[src/rtl/rr_arb_pkg.sv]
// Shared types and defaults for the round-robin arbiter.
package rr_arb_pkg;

  localparam int unsigned DefaultWidth   = 4;
  localparam int unsigned DefaultTimeout = 16;

  typedef enum logic {
    StIdle = 1'b0,
    StBusy = 1'b1
  } arb_state_e;

endpackage

[src/rtl/rr_pick.sv]
// Combinational rotate-and-find-first: one-hot pick of the first set req bit at or after ptr.
module rr_pick #(
  parameter int unsigned WIDTH = 4,
  parameter int unsigned PW    = 2
) (
  input  logic [WIDTH-1:0] req,
  input  logic [PW-1:0]    ptr,
  output logic [WIDTH-1:0] pick,
  output logic             found
);

  logic [PW:0] idx;

  always_comb begin
    pick  = '0;
    found = 1'b0;
    idx   = '0;
    for (int i = 0; i < WIDTH; i++) begin
      idx = {1'b0, ptr} + (PW+1)'(i);
      // Explicit compare-and-subtract keeps the wrap right for non-power-of-two WIDTH.
      if (idx >= (PW+1)'(WIDTH)) begin
        idx = idx - (PW+1)'(WIDTH);
      end
      if (!found && req[idx[PW-1:0]]) begin
        pick[idx[PW-1:0]] = 1'b1;
        found             = 1'b1;
      end
    end
  end

endmodule

[src/rtl/rr_arbiter.sv]
// Round-robin arbiter with registered one-hot grant and back-to-back handover.
// Optional grant-hold timeout enabled by defining RR_ARBITER_TIMEOUT_EN.
module rr_arbiter
  import rr_arb_pkg::*;
#(
  parameter int unsigned WIDTH   = DefaultWidth,
  parameter int unsigned TIMEOUT = DefaultTimeout
) (
  input  logic             clk,
  input  logic             rst,
  input  logic [WIDTH-1:0] req,
  input  logic             done,
  output logic [WIDTH-1:0] grant,
  output logic             grant_valid,
  output logic             any_req,
  output logic             timeout
);

  localparam int unsigned PW = (WIDTH > 1) ? $clog2(WIDTH) : 1;

  arb_state_e       state_q, state_d;
  logic [WIDTH-1:0] grant_q, grant_d;
  logic             grant_valid_q;
  logic [PW-1:0]    ptr_q, ptr_d;
  logic [PW-1:0]    gnt_idx, ptr_inc, search_ptr;
  logic [WIDTH-1:0] pick;
  logic             found;
  logic             hold_hit;
  logic             release_now;

  rr_pick #(
    .WIDTH (WIDTH),
    .PW    (PW)
  ) u_pick (
    .req   (req),
    .ptr   (search_ptr),
    .pick  (pick),
    .found (found)
  );

  always_comb begin
    gnt_idx = '0;
    for (int i = 0; i < WIDTH; i++) begin
      if (grant_q[i]) begin
        gnt_idx = PW'(i);
      end
    end
  end

  assign ptr_inc    = (gnt_idx == PW'(WIDTH - 1)) ? '0 : gnt_idx + PW'(1);
  // In BUSY the search only matters on release, which always starts after the holder.
  assign search_ptr = (state_q == StBusy) ? ptr_inc : ptr_q;
  assign release_now = (state_q == StBusy) && (done || !(|(req & grant_q)) || hold_hit);

  always_comb begin
    state_d = state_q;
    grant_d = grant_q;
    ptr_d   = ptr_q;
    unique case (state_q)
      StIdle: begin
        if (found) begin
          grant_d = pick;
          state_d = StBusy;
        end
      end
      StBusy: begin
        if (release_now) begin
          ptr_d   = ptr_inc;
          grant_d = found ? pick : '0;
          state_d = found ? StBusy : StIdle;
        end
      end
      default: begin
        state_d = StIdle;
        grant_d = '0;
      end
    endcase
  end

  always_ff @(posedge clk) begin
    if (rst) begin
      state_q       <= StIdle;
      grant_q       <= '0;
      grant_valid_q <= 1'b0;
      ptr_q         <= '0;
    end else begin
      state_q       <= state_d;
      grant_q       <= grant_d;
      grant_valid_q <= |grant_d;
      ptr_q         <= ptr_d;
    end
  end

`ifdef RR_ARBITER_TIMEOUT_EN
  localparam int unsigned CW = $clog2(TIMEOUT + 1);

  logic [CW-1:0] hold_cnt_q, hold_cnt_d;
  logic          timeout_q;

  // Count value is the number of BUSY cycles already completed under the current grant.
  assign hold_hit = (state_q == StBusy) && (hold_cnt_q == CW'(TIMEOUT - 1));

  always_comb begin
    hold_cnt_d = hold_cnt_q;
    if (state_d == StBusy && (state_q == StIdle || release_now)) begin
      hold_cnt_d = '0;
    end else if (state_q == StBusy) begin
      hold_cnt_d = hold_cnt_q + CW'(1);
    end else begin
      hold_cnt_d = '0;
    end
  end

  always_ff @(posedge clk) begin
    if (rst) begin
      hold_cnt_q <= '0;
      timeout_q  <= 1'b0;
    end else begin
      hold_cnt_q <= hold_cnt_d;
      timeout_q  <= hold_hit;
    end
  end

  assign timeout = timeout_q;
`else
  assign hold_hit = 1'b0;
  assign timeout  = 1'b0;
`endif

  assign grant       = grant_q;
  assign grant_valid = grant_valid_q;
  assign any_req     = |req;

endmodule

[config.mk]
export PLATFORM = ihp-sg13g2
export DESIGN_NAME = rr_arbiter
export DESIGN_NICKNAME = d
export VERILOG_FILES = /design/src/rtl/rr_arb_pkg.sv /design/src/rtl/rr_pick.sv /design/src/rtl/rr_arbiter.sv
export SDC_FILE = /design/constraint.sdc
export NUM_CORES = 1
export LEC_CHECK = 0
export ABC_AREA = 1
export BUFFER_PORTS_ARGS = -buffer_cell sg13g2_buf_2
export CELL_PAD_IN_SITES_DETAIL_PLACEMENT = 1
export CELL_PAD_IN_SITES_GLOBAL_PLACEMENT = 2
export CORE_MARGIN = 22
export CORE_UTILIZATION = 35
export DETAILED_ROUTE_END_ITERATION = 16
export PLACE_DENSITY = 0.95
export SYNTH_ARGS = -nofsm -noshare
export SYNTH_HDL_FRONTEND = slang
export SYNTH_SLANG_ARGS = --single-unit
[constraint.sdc]
create_clock -name clk -period 2.35 [get_ports clk]
set_input_delay 0.3525 -clock clk [delete_from_list [all_inputs] [get_ports clk]]
set_output_delay 0.3525 -clock clk [all_outputs]
set_load 0.01 [all_outputs]
Word-level counts from Yosys, hierarchy flattened --
Cells that the tools add are included.
Word-level totals: word-level logic and storage cells 87, output and inout bits 7, flip-flop bits (word level) 8, bits of input ports 7, ROM bits 0, memories 0, bits in writable memories 0, latch bits 0
Operators by class: mux-type cells 40, eq/ne operators 1, add/sub/neg operators 8, bitwise logic cells 5, reductions and logical operators 17, divide/modulo/power cells 0, $lt $le $gt $ge 12, shifts and indexed selects 0, $mul 0
Operator list (number):
- $mux W4 | 7
- $mux W2 | 8
- $mux W1 | 15
- $lt A2 B3 Y1 const B | 4
- $or A4 B4 Y4 | 3
- $reduce_or A4 Y1 | 3
- $ge A3 B3 Y1 const B | 3
- $bmux W1 S2 | 4
- $demux W1 S2 | 4
- $ge A2 B1 Y1 const B | 4
- $logic_and A1 B1 Y1 | 8
- $pmux W4 S2 | 1
- $sub A2 B1 Y2 const B | 4
- $add A2 B2 Y3 const B | 2
- $and A4 B4 Y4 | 1
- $logic_not A1 Y1 | 4
- $add A2 B1 Y3 const B | 1
- $ge A2 B3 Y1 const B | 1
- $add A2 B1 Y2 const B | 1
- $eq A2 B2 Y1 const B | 1
- $pmux W1 S2 | 1
- $reduce_and A2 Y1 | 1
- $logic_or A1 B1 Y1 | 1
- $not A1 Y1 | 1

Longest topological paths before layout --
Gate-level depths: netlist of run 1.
depth in word-level cells 24, gate-level depth with buffers 17, mapped depth without buffers 17

Hierarchy --
From an unflattened synthesis of run 1, not the netlist that was laid out.
Second synthesis, totals: cell total of the unflattened synthesis 146, area total of the unflattened synthesis 1549.5 sq um
By module, submodules not included:
- rr_arbiter | times used 1, area each 870.9 sq um, cells an instance 62, seq. area each 391.9 sq um
- rr_pick | times used 1, area each 678.6 sq um, cells an instance 84, seq. area each 0.0 sq um

Worst setup path before layout of run 1 --
OpenSTA, ideal clock, no wires.
kind reg2reg, from reg grant_q[2], in the netlist grant[2], to reg grant_valid_q, in the netlist grant_valid, buffers on the path 0, path slack 915 ps, data arrival time 1313 ps, stages on the path, launching flop included 15, required time 2228 ps, clock period less this slack 1435 ps, library setup time 122 ps, path through dfrbpq_1 inv_2 nand2_2 nand3_1 nand2_2 nand2_2 nand3_1 nand2_2 nor3_2 nand2b_2 nand2_2 nand3_1 nand2_1 nor2_1 a21oi_1
Between the ends: word-level cells in the longest chain between the ends 23, elaborated cells between the ends (all ways) 76, those cells by class add/sub: 8; order compare: 12; eq/ne: 1; mux: 36; bitwise: 4; reduce/logical: 15
Ends and longest elaborated chain:
- from (decl) | line rr_arbiter.sv:22 | logic [WIDTH-1:0] grant_q, grant_d;
- from (signal assigned) | line rr_arbiter.sv:88 | grant_q <= grant_d;
- parallel branches: the longest is 21 deep, another holds $add A2 B1 Y3
- $pmux W4 S2 * | line rr_arbiter.sv:59 | unique case (state_q)
- $reduce_or A4 Y1 * | line rr_arbiter.sv:89 | grant_valid_q <= |grant_d;
- to (signal assigned) | line rr_arbiter.sv:89
- to (decl) | line rr_arbiter.sv:23 | logic grant_valid_q;
Every way passes the cells marked *. The select of a mux whose other input is x is not followed. A chain may end at the register's enable or synchronous reset.

==> run metrics, run 1 <==
dpl hpwl=2965 um; die area=11870 um^2; Crit Reg-Reg Startpoint=grant[2]; Area Overhead vs Synth=12.16%; worst hold path class=flop to flop; crit path launch=grant[2]; first-pass GRT wire length=5810 um; Yosys top cell area share=27.03%; Setup Skew=0.003422 ns; Tcrit/Tclk final=78.96%; number of vias per cell=5.479; max_cap viols=0; Yosys top cell by area=nand2_1; Total GRT Usage=4.242%; Die X=109.0 um; final instance area=1657 um^2; Site Rows=17; # IOs=14; routability cong.=0.5030; hold wc startpoint=ptr_q[1]; DIE HEIGHT=109.0 um; GR Overflow Total=0; status=completed; reg2reg end=grant_valid; CTS root buf=buf_2; pre-CTS WS=0.6214 ns; tap cells=0; DR iter-0 viols=54; initial antenna violation count=0; #FFs+latches synth=8; total CTS buffers=3; DR pass1 iterations=4; Setup TNS=0 ns; Slew @ Worst Pin=0.2411 ns; post-route setup slack=0.4945 ns; Resized Gates After CTS=0; cells after synthesis=144; drt drc=0; ratio of cells with drive above 1 in the final layout=16.97%; CP startpoint kind=flop; final hold vios=0; post-route ant nets=0; placement-stage cell area=1629 um^2; # setup viols final=0; Clk Latency, worst-skew pair=0.15 ns; worst reg2reg setup slack=0.62 ns; crit path to=any_req; routed via count=904; vias in the first global route=970; DR WL/cell=20.95 um; nets@finish=174; Critical Path End Type=output pin; max-fanout violation count=0; Starting Density=35.47%; largest net degree at the start of global routing=9; WS Path Type=flop to output pin; core area=4164 um^2; Synth cell types=18; Routed WL=3456 um; Post-CTS Hold Fix Bufs=0; share of the yosys chip area belonging to registers=26.54%; I/O Buffers=12; Critical Path RT=2.00 ns; Critical Path AT=1.50 ns; RSZ-0062 raised after global routing=no; Ys Warns=1; crit-path max FO=6; Worst slew margin=90.38%; clk buf depth=2; CTS sink count=8; postcts setup bufs=0; top cells by area, synth=nand2_1 (27%), dfrbpq_1 (27%), nand3_1 (12%), nand2_2 (5.9%), nor2_1 (5.9%); Inserted Diodes=0; clock-pin slew on the worst setup and hold paths=0.05 ns; Final Max Tran Viols=0; Avg Inst Size Synth=10.26 um^2; Period minus WS final=1.855 ns; CTS tree=done; area of the mapped netlist=1477 um^2; Fmax=0.5389 GHz; Worst Reg-to-Reg Cells=16; CTS H-Tree Depth=1
## worst min-delay path by stage
stage          slack (ns)  depth (start not counted)       end
2_1_floorplan        0.27                          2  ptr_q[1]
3_3_place_gp         0.28                          2  ptr_q[1]
3_5_place_dp         0.29                          2  ptr_q[1]
4_1_cts              0.30                          2  ptr_q[1]
5_1_grt              0.31                          2  ptr_q[1]
6_report             0.30                          2  ptr_q[1]
## sequential cells by signal, summed over array words and instances, names as in the netlist
register and flops:
grant 4, grant_valid 1, ptr_q 2, state_q 1
## kinds of logic after synthesis
| group | after synthesis | synth area share [%] |
|---|---|---|
| other | 2 | 0.9828 |
| buffers and inverters | 16 | 6.388 |
| AOI/OAI and AO/OA | 16 | 9.828 |
| DFF | 8 | 26.54 |
| and+or+nand+nor | 102 | 56.27 |
## synthesized netlist by cell type
cell type   n
nand2_2     8
nand2_1    55
nor3_2      1
tiehi       1
a21oi_1     9
dfrbpq_1    8
and2_1      1
nor2_1     12
tielo       1
o21ai_1     7
nand2b_2    1
nand3_1    20
buf_1       1
inv_2       3
nor3_1      1
nor2b_1     1
inv_1      12
nand2b_1    2
## critical path, stage by stage, from the launching register on
cell	delay [ns]
dfrbpq_1	0.23
inv_2	0.05
nand2_2	0.04
nand2_1	0.07
nand2_1	0.05
nand2_1	0.17
nand2_1	0.15
nand2_2	0.09
nand2_1	0.06
nand2_2	0.08
nor3_2	0.15
nand2b_2	0.10
buf_2	0.11
## cell type report
type | count | area [um^2]
clock buffers | 3 | 27.22
tie cells | 9 | 65.32
inverters | 15 | 87.09
repair buffers | 12 | 108.9
fillers | 358 | 2508
multi-input cells | 118 | 976.2
flip-flops and latches | 8 | 391.9
## cells in the final DEF, fill, tap and decap left out
cell / n
nor3_2: 1
nor3_1: 1
and2_1: 1
nand3_1: 20
nand2_1: 55
tielo: 1
o21ai_1: 7
dfrbpq_1: 8
inv_1: 12
nor2_1: 12
inv_2: 3
nand2b_2: 1
nor2b_1: 1
nand2b_1: 2
buf_2: 15
tiehi: 8
nand2_2: 8
a21oi_1: 9
## metrics by stage
step	instances	utilization [%]	hold WS [ns]
2_1_floorplan	151	-	0.2651
3_3_place_gp	162	39.13	0.2821
3_5_place_dp	162	39.13	0.2913
4_1_cts	165	39.78	0.3027
5_1_grt	165	39.78	0.3149
6_report	165	39.78	0.3027
## per-layer routing
layer,up-vias,wire [um],global-route usage (%),part of all wire [%]
Metal5,-,0,0,0
Metal4,0,50,0,1.4
Metal3,9,1415,5.860,41
Metal2,402,1990,11.95,58
Metal1,493,-,-,-
Power of run 1 is left out: the tool's default activity adds up to more than one toggle a clock period on the data nets, which glitch-free logic cannot reach.
==> inputs of run 2 (changes only) <==
--- a/config.mk
+++ b/config.mk
@@ -10,9 +10,9 @@
 export CELL_PAD_IN_SITES_DETAIL_PLACEMENT = 1
 export CELL_PAD_IN_SITES_GLOBAL_PLACEMENT = 2
 export CORE_MARGIN = 22
-export CORE_UTILIZATION = 35
+export CORE_UTILIZATION = 29
 export DETAILED_ROUTE_END_ITERATION = 16
-export PLACE_DENSITY = 0.95
+export PLACE_DENSITY = 0.87
 export SYNTH_ARGS = -nofsm -noshare
 export SYNTH_HDL_FRONTEND = slang
 export SYNTH_SLANG_ARGS = --single-unit
==> constraint.sdc (replaced) <==
create_clock -name clk -period 1.5 [get_ports clk]
set_input_delay 0.225 -clock clk [delete_from_list [all_inputs] [get_ports clk]]
set_output_delay 0.225 -clock clk [all_outputs]
set_load 0.01 [all_outputs]
==> run 2 against run 1 <==
Compared with the run above: the run now ends with setup timing unresolved; die area up 12%; worst hold slack worse by 0.082 ns; cell area up 30%; sequential share of layout area down 5.1 points; critical path depth up 4; non-clock buffer count up 46; setup slack worse by 0.69 ns; first-iteration DRC count up 7.4%.
==> run metrics, run 2 (same netlist as run 1, synthesis figures left out) <==
status=finished, violations left; failing checks=setup timing; clock-pin slew on the worst setup and hold paths=0.04 ns; crit-path max FO=8; worst reg2reg setup slack=-0.19 ns; routability cong.=0.5058; Post-CTS Hold Fix Bufs=0; Routed WL=4388 um; hold endpoint=grant_valid; Starting Density=30.56%; reg2reg end=grant_valid; routed via count=1112; CTS tree=done; DR WL/cell=20.80 um; post-route setup slack=-0.1922 ns; Critical Path End Type=flop; DR pass1 iterations=4; ratio of cells with drive above 1 in the final layout=30.33%; Crit path max-delay family=simple AND/OR/NAND/NOR gates; Inserted Diodes=0; die area=13310 um^2; post-route ant nets=0; max-fanout violation count=0; tap cells=0; Die X=115.4 um; CTS H-Tree Depth=1; Final Max Tran Viols=0; Site Rows=18; filler instances=407; Total GRT Usage=4.541%; WP buf/inv=3; Critical Path AT=1.74 ns; Setup TNS=-0.8289 ns; Worst slew margin=92.38%; worst hold path class=primary input to flop; Area Overhead vs Synth=45.70%; final hold vios=0; Worst Reg-to-Reg Cells=16; CP peak stage delay=0.21 ns; most used cell, CP=nand2_2; largest net degree at the start of global routing=9; DR iter-0 viols=58; crit-path cells=inv_4, nand2_2, nand3_1, nand2_2, nand2_2, buf_1, nand3_1, nand2_2, nor3_2, nand2b_2, buf_1, nand2_2, nand3_1, nand2_1, nor2_2, a21oi_2; CP startpoint kind=flop; I/O Buffers=12; Fmax=0.5909 GHz; drt drc=0; # IOs=14; hold depth=2; most frequent cells in the layout=nand2_1 (38), buf_1 (35), nand2_2 (25), nand3_1 (20), buf_2 (20); # setup viols final=6; hold wc startpoint=rst; Crit Reg-Reg Startpoint=grant[2]; CTS sink count=8; Period minus WS final=1.692 ns; Slowest cell on crit path=dfrbpq_2; Largest register FFs=4; RSZ-0062 raised after global routing=yes; Critical Path RT=1.54 ns; initial antenna violation count=0; vias in the first global route=1179; total CTS buffers=3; dpl hpwl=3220 um; number of vias per cell=5.270; CTS root buf=buf_4; Clk Latency, worst-skew pair=0.16 ns; DIE HEIGHT=115.4 um; Slew @ Worst Pin=0.1910 ns; clk buf depth=2; commonest non-fill, non-tap cell in the layout=nand2_1; first-pass GRT wire length=7063 um; max_cap viols=0; Setup Skew=0.001998 ns; Tcrit/Tclk final=112.8%; WS Path Type=flop to flop; GR Overflow Total=0; nets@finish=220; core area=4834 um^2
run 2: cell count changes in the layout (fill, tap and decap cells not counted), sizes merged:
cell and change:
buf +46
run 2: worst max path at each step:
stage	start	to	slack (ns)	depth (start not counted)
global placement	grant[1]	grant_valid	0.008	15
finish	grant[2]	grant_valid	-0.19	16
floorplan	grant[2]	grant_valid	0.06	14
detailed placement	grant[1]	grant_valid	-0.07	13
CTS	grant[2]	any_req	-0.06	11
global route	grant[2]	grant_valid	-0.32	16
run 2: routing by layer:
metal	track usage (%)	vias to the layer above	wire length (um)
Metal5	0	-	0
Metal4	0.2101	0	168
Metal1	-	589	-
Metal2	12.82	497	2557
Metal3	6.058	26	1662
run 2: repair_timing:
| item | CTS | global route |
|---|---|---|
| pin swaps | 20 | 19 |
| gates resized for setup | 23 | 15 |
| gates cloned | 0 | 0 |
| setup buffers | 24 | 11 |
| setup endpoints to repair | 4 | 9 |
run 2: cell type report:
type                       instances  area, um^2  share of cell area [%]
sequential                         8       399.2                   18.55
timing repair buffer              58       497.1                   23.10
tie                                9       65.32                   3.035
inverter                          15       90.72                   4.216
multi-input combinational        118        1056                   49.07
clock buffer                       3       43.55                   2.024
run 2: metrics by stage:
stage	hold WS, ns	cell area [um^2]	util, %	std cells	setup WS, ns
3_3_place_gp	0.2819	1745	36.11	178	0.008279
2_1_floorplan	0.2651	1528	-	151	0.06463
6_report	0.2211	2152	44.52	211	-0.1922
4_1_cts	0.2188	2048	42.38	203	-0.05789
3_5_place_dp	0.2864	1745	36.11	178	-0.07045
5_1_grt	0.2215	2152	44.52	211	-0.3193
Power of run 2 is left out for the same reason.
==> inputs of run 3 (changes only) <==
--- a/config.mk
+++ b/config.mk
@@ -6,7 +6,7 @@
 export NUM_CORES = 1
 export LEC_CHECK = 0
 export ABC_AREA = 1
-export BUFFER_PORTS_ARGS = -buffer_cell sg13g2_buf_2
+export BUFFER_PORTS_ARGS = -buffer_cell sg13g2_buf_1
 export CELL_PAD_IN_SITES_DETAIL_PLACEMENT = 1
 export CELL_PAD_IN_SITES_GLOBAL_PLACEMENT = 2
 export CORE_MARGIN = 22
==> run 3 against run 2 <==
Compared with the run above: the run still ends with setup timing unresolved; clock skew fell by 0.0011 ns; cell count is 4.3% lower; non-clock buffer count down 9; die area unchanged; worst hold slack gained 0.052 ns; register-to-register slack gained 0.11 ns; utilization fell by 2.3 points; fmax rose by 6.6%; sequential share of layout area up 0.92 points; largest cell class unchanged.
==> run metrics, run 3 (same netlist as run 1, synthesis figures left out) <==
dpl hpwl=3126 um; Period minus WS final=1.587 ns; hold slack=0.2730 ns; Crit path max-delay family=simple AND/OR/NAND/NOR gates; pre-CTS WS=-0.07480 ns; initial antenna violation count=0; WS Path Type=flop to flop; Critical Path RT=1.54 ns; total CTS buffers=3; Worst slew margin=92.44%; worst hold path class=primary input to flop; Critical Path End Type=flop; core area=4834 um^2; Inserted Diodes=0; Die X=115.4 um; Clk Latency, worst-skew pair=0.16 ns; Critical Path AT=1.63 ns; crit-path cells=inv_2, nand2_2, nand3_1, buf_2, nand3_1, nand3_1, nand2_2, buf_1, nand3_1, buf_4, nor2_1, nor2_1, nand2_1, nand2_1, nand2_1, nor2_2, a21oi_2; Site Rows=18; RSZ-0062 raised after global routing=yes; WP buf/inv=4; Largest register FFs=4; routed via count=1062; CTS sink count=8; DR WL/cell=20.30 um; Routed WL=4100 um; Tcrit/Tclk final=105.8%; ratio of cells with drive above 1 in the final layout=21.78%; Setup Skew=0.0008909 ns; max_cap viols=0; CTS H-Tree Depth=1; final hold vios=0; worst reg2reg setup slack=-0.09 ns; hold wc startpoint=rst; Final Util=42.23%; DR iter-0 viols=68; CP startpoint kind=flop; clk buf depth=2; crit-path max FO=4; status=finished, violations left; DIE HEIGHT=115.4 um; Total GRT Usage=4.293%; post-route ant nets=0; largest net degree at the start of global routing=8; nets@finish=211; most used cell, CP=nand3_1; die area=13310 um^2; Crit Reg-Reg Startpoint=grant[2]; clock-pin slew on the worst setup and hold paths=0.04 ns; # IOs=14; failing checks=setup timing; number of vias per cell=5.257; routability cong.=0.5044; # setup viols final=4; Fmax=0.6302 GHz; post-route setup slack=-0.08682 ns; Area Overhead vs Synth=38.21%; I/O Buffers=12; Final Max Tran Viols=0; commonest non-fill, non-tap cell in the layout=buf_1; crit path launch=grant[2]; CTS root buf=buf_4; Slowest cell on crit path=dfrbpq_2; DR pass1 iterations=4; vias in the first global route=1179; CP peak stage delay=0.20 ns; drt drc=0; first-pass GRT wire length=6681 um; max-fanout violation count=0; Starting Density=30.56%; most frequent cells in the layout=buf_1 (42), nand2_1 (41), nand2_2 (22), nand3_1 (20), inv_1 (12); Slew @ Worst Pin=0.1895 ns; tap cells=0; Setup TNS=-0.2547 ns; GR Overflow Total=0; CTS tree=done
==> run 3: changes by cell type in the layout (fill, tap and decap cells not counted), sizes merged <==
cell / before / now
buf: 61 / 52
==> run 3: repair_timing <==
item                       CTS  global route
cloned                       0             0
setup buffers               14             7
hold endpoints to repair     0             0
gates resized for setup     15            12
pin swaps                    7            12
hold buffers                 0             0
setup endpoints to repair    6             6
==> run 3: metrics by stage <==
step | cells | area, um^2
after floorplan | 151 | 1528
after global placement | 178 | 1724
after detailed placement | 178 | 1724
after CTS | 195 | 1938
after global routing | 202 | 2041
final | 202 | 2041
==> run 3: layout make-up <==
type                       instances  area (um^2)
clock buffer                       3        43.55
fill                             424         2792
inverter                          15        87.09
multi-input combinational        118         1045
sequential                         8        397.4
tie                                9        65.32
timing repair buffer              49        402.8
==> run 3: final timing paths <==
| path | to | depth (start not counted) |
|---|---|---|
| hold reg to reg | ptr_q[1] | 2 |
| setup / recovery | grant_valid | 17 |
| setup reg to reg | grant_valid | 17 |
| hold / removal | grant_valid | 2 |
==> run 3: metal layers <==
metal | wire (um) | track usage, % | vias to the layer above
Metal5 | 0 | 0 | -
Metal3 | 1640 | 5.953 | 6
Metal4 | 14 | 0 | 0
Metal1 | - | - | 568
Metal2 | 2445 | 12.01 | 488
==> run 3: worst reg2reg max path: stages (launching register included) <==
cell and delay [ns]:
dfrbpq_2 0.20, inv_2 0.03, nand2_2 0.04, nand3_1 0.14, buf_2 0.13, nand3_1 0.07, nand3_1 0.10, nand2_2 0.06
buf_1 0.08, nand3_1 0.10, buf_4 0.11, nor2_1 0.06, nor2_1 0.04, nand2_1 0.04, nand2_1 0.09, nand2_1 0.08
nor2_2 0.05, a21oi_2 0.05
Power of run 3 is left out for the same reason.
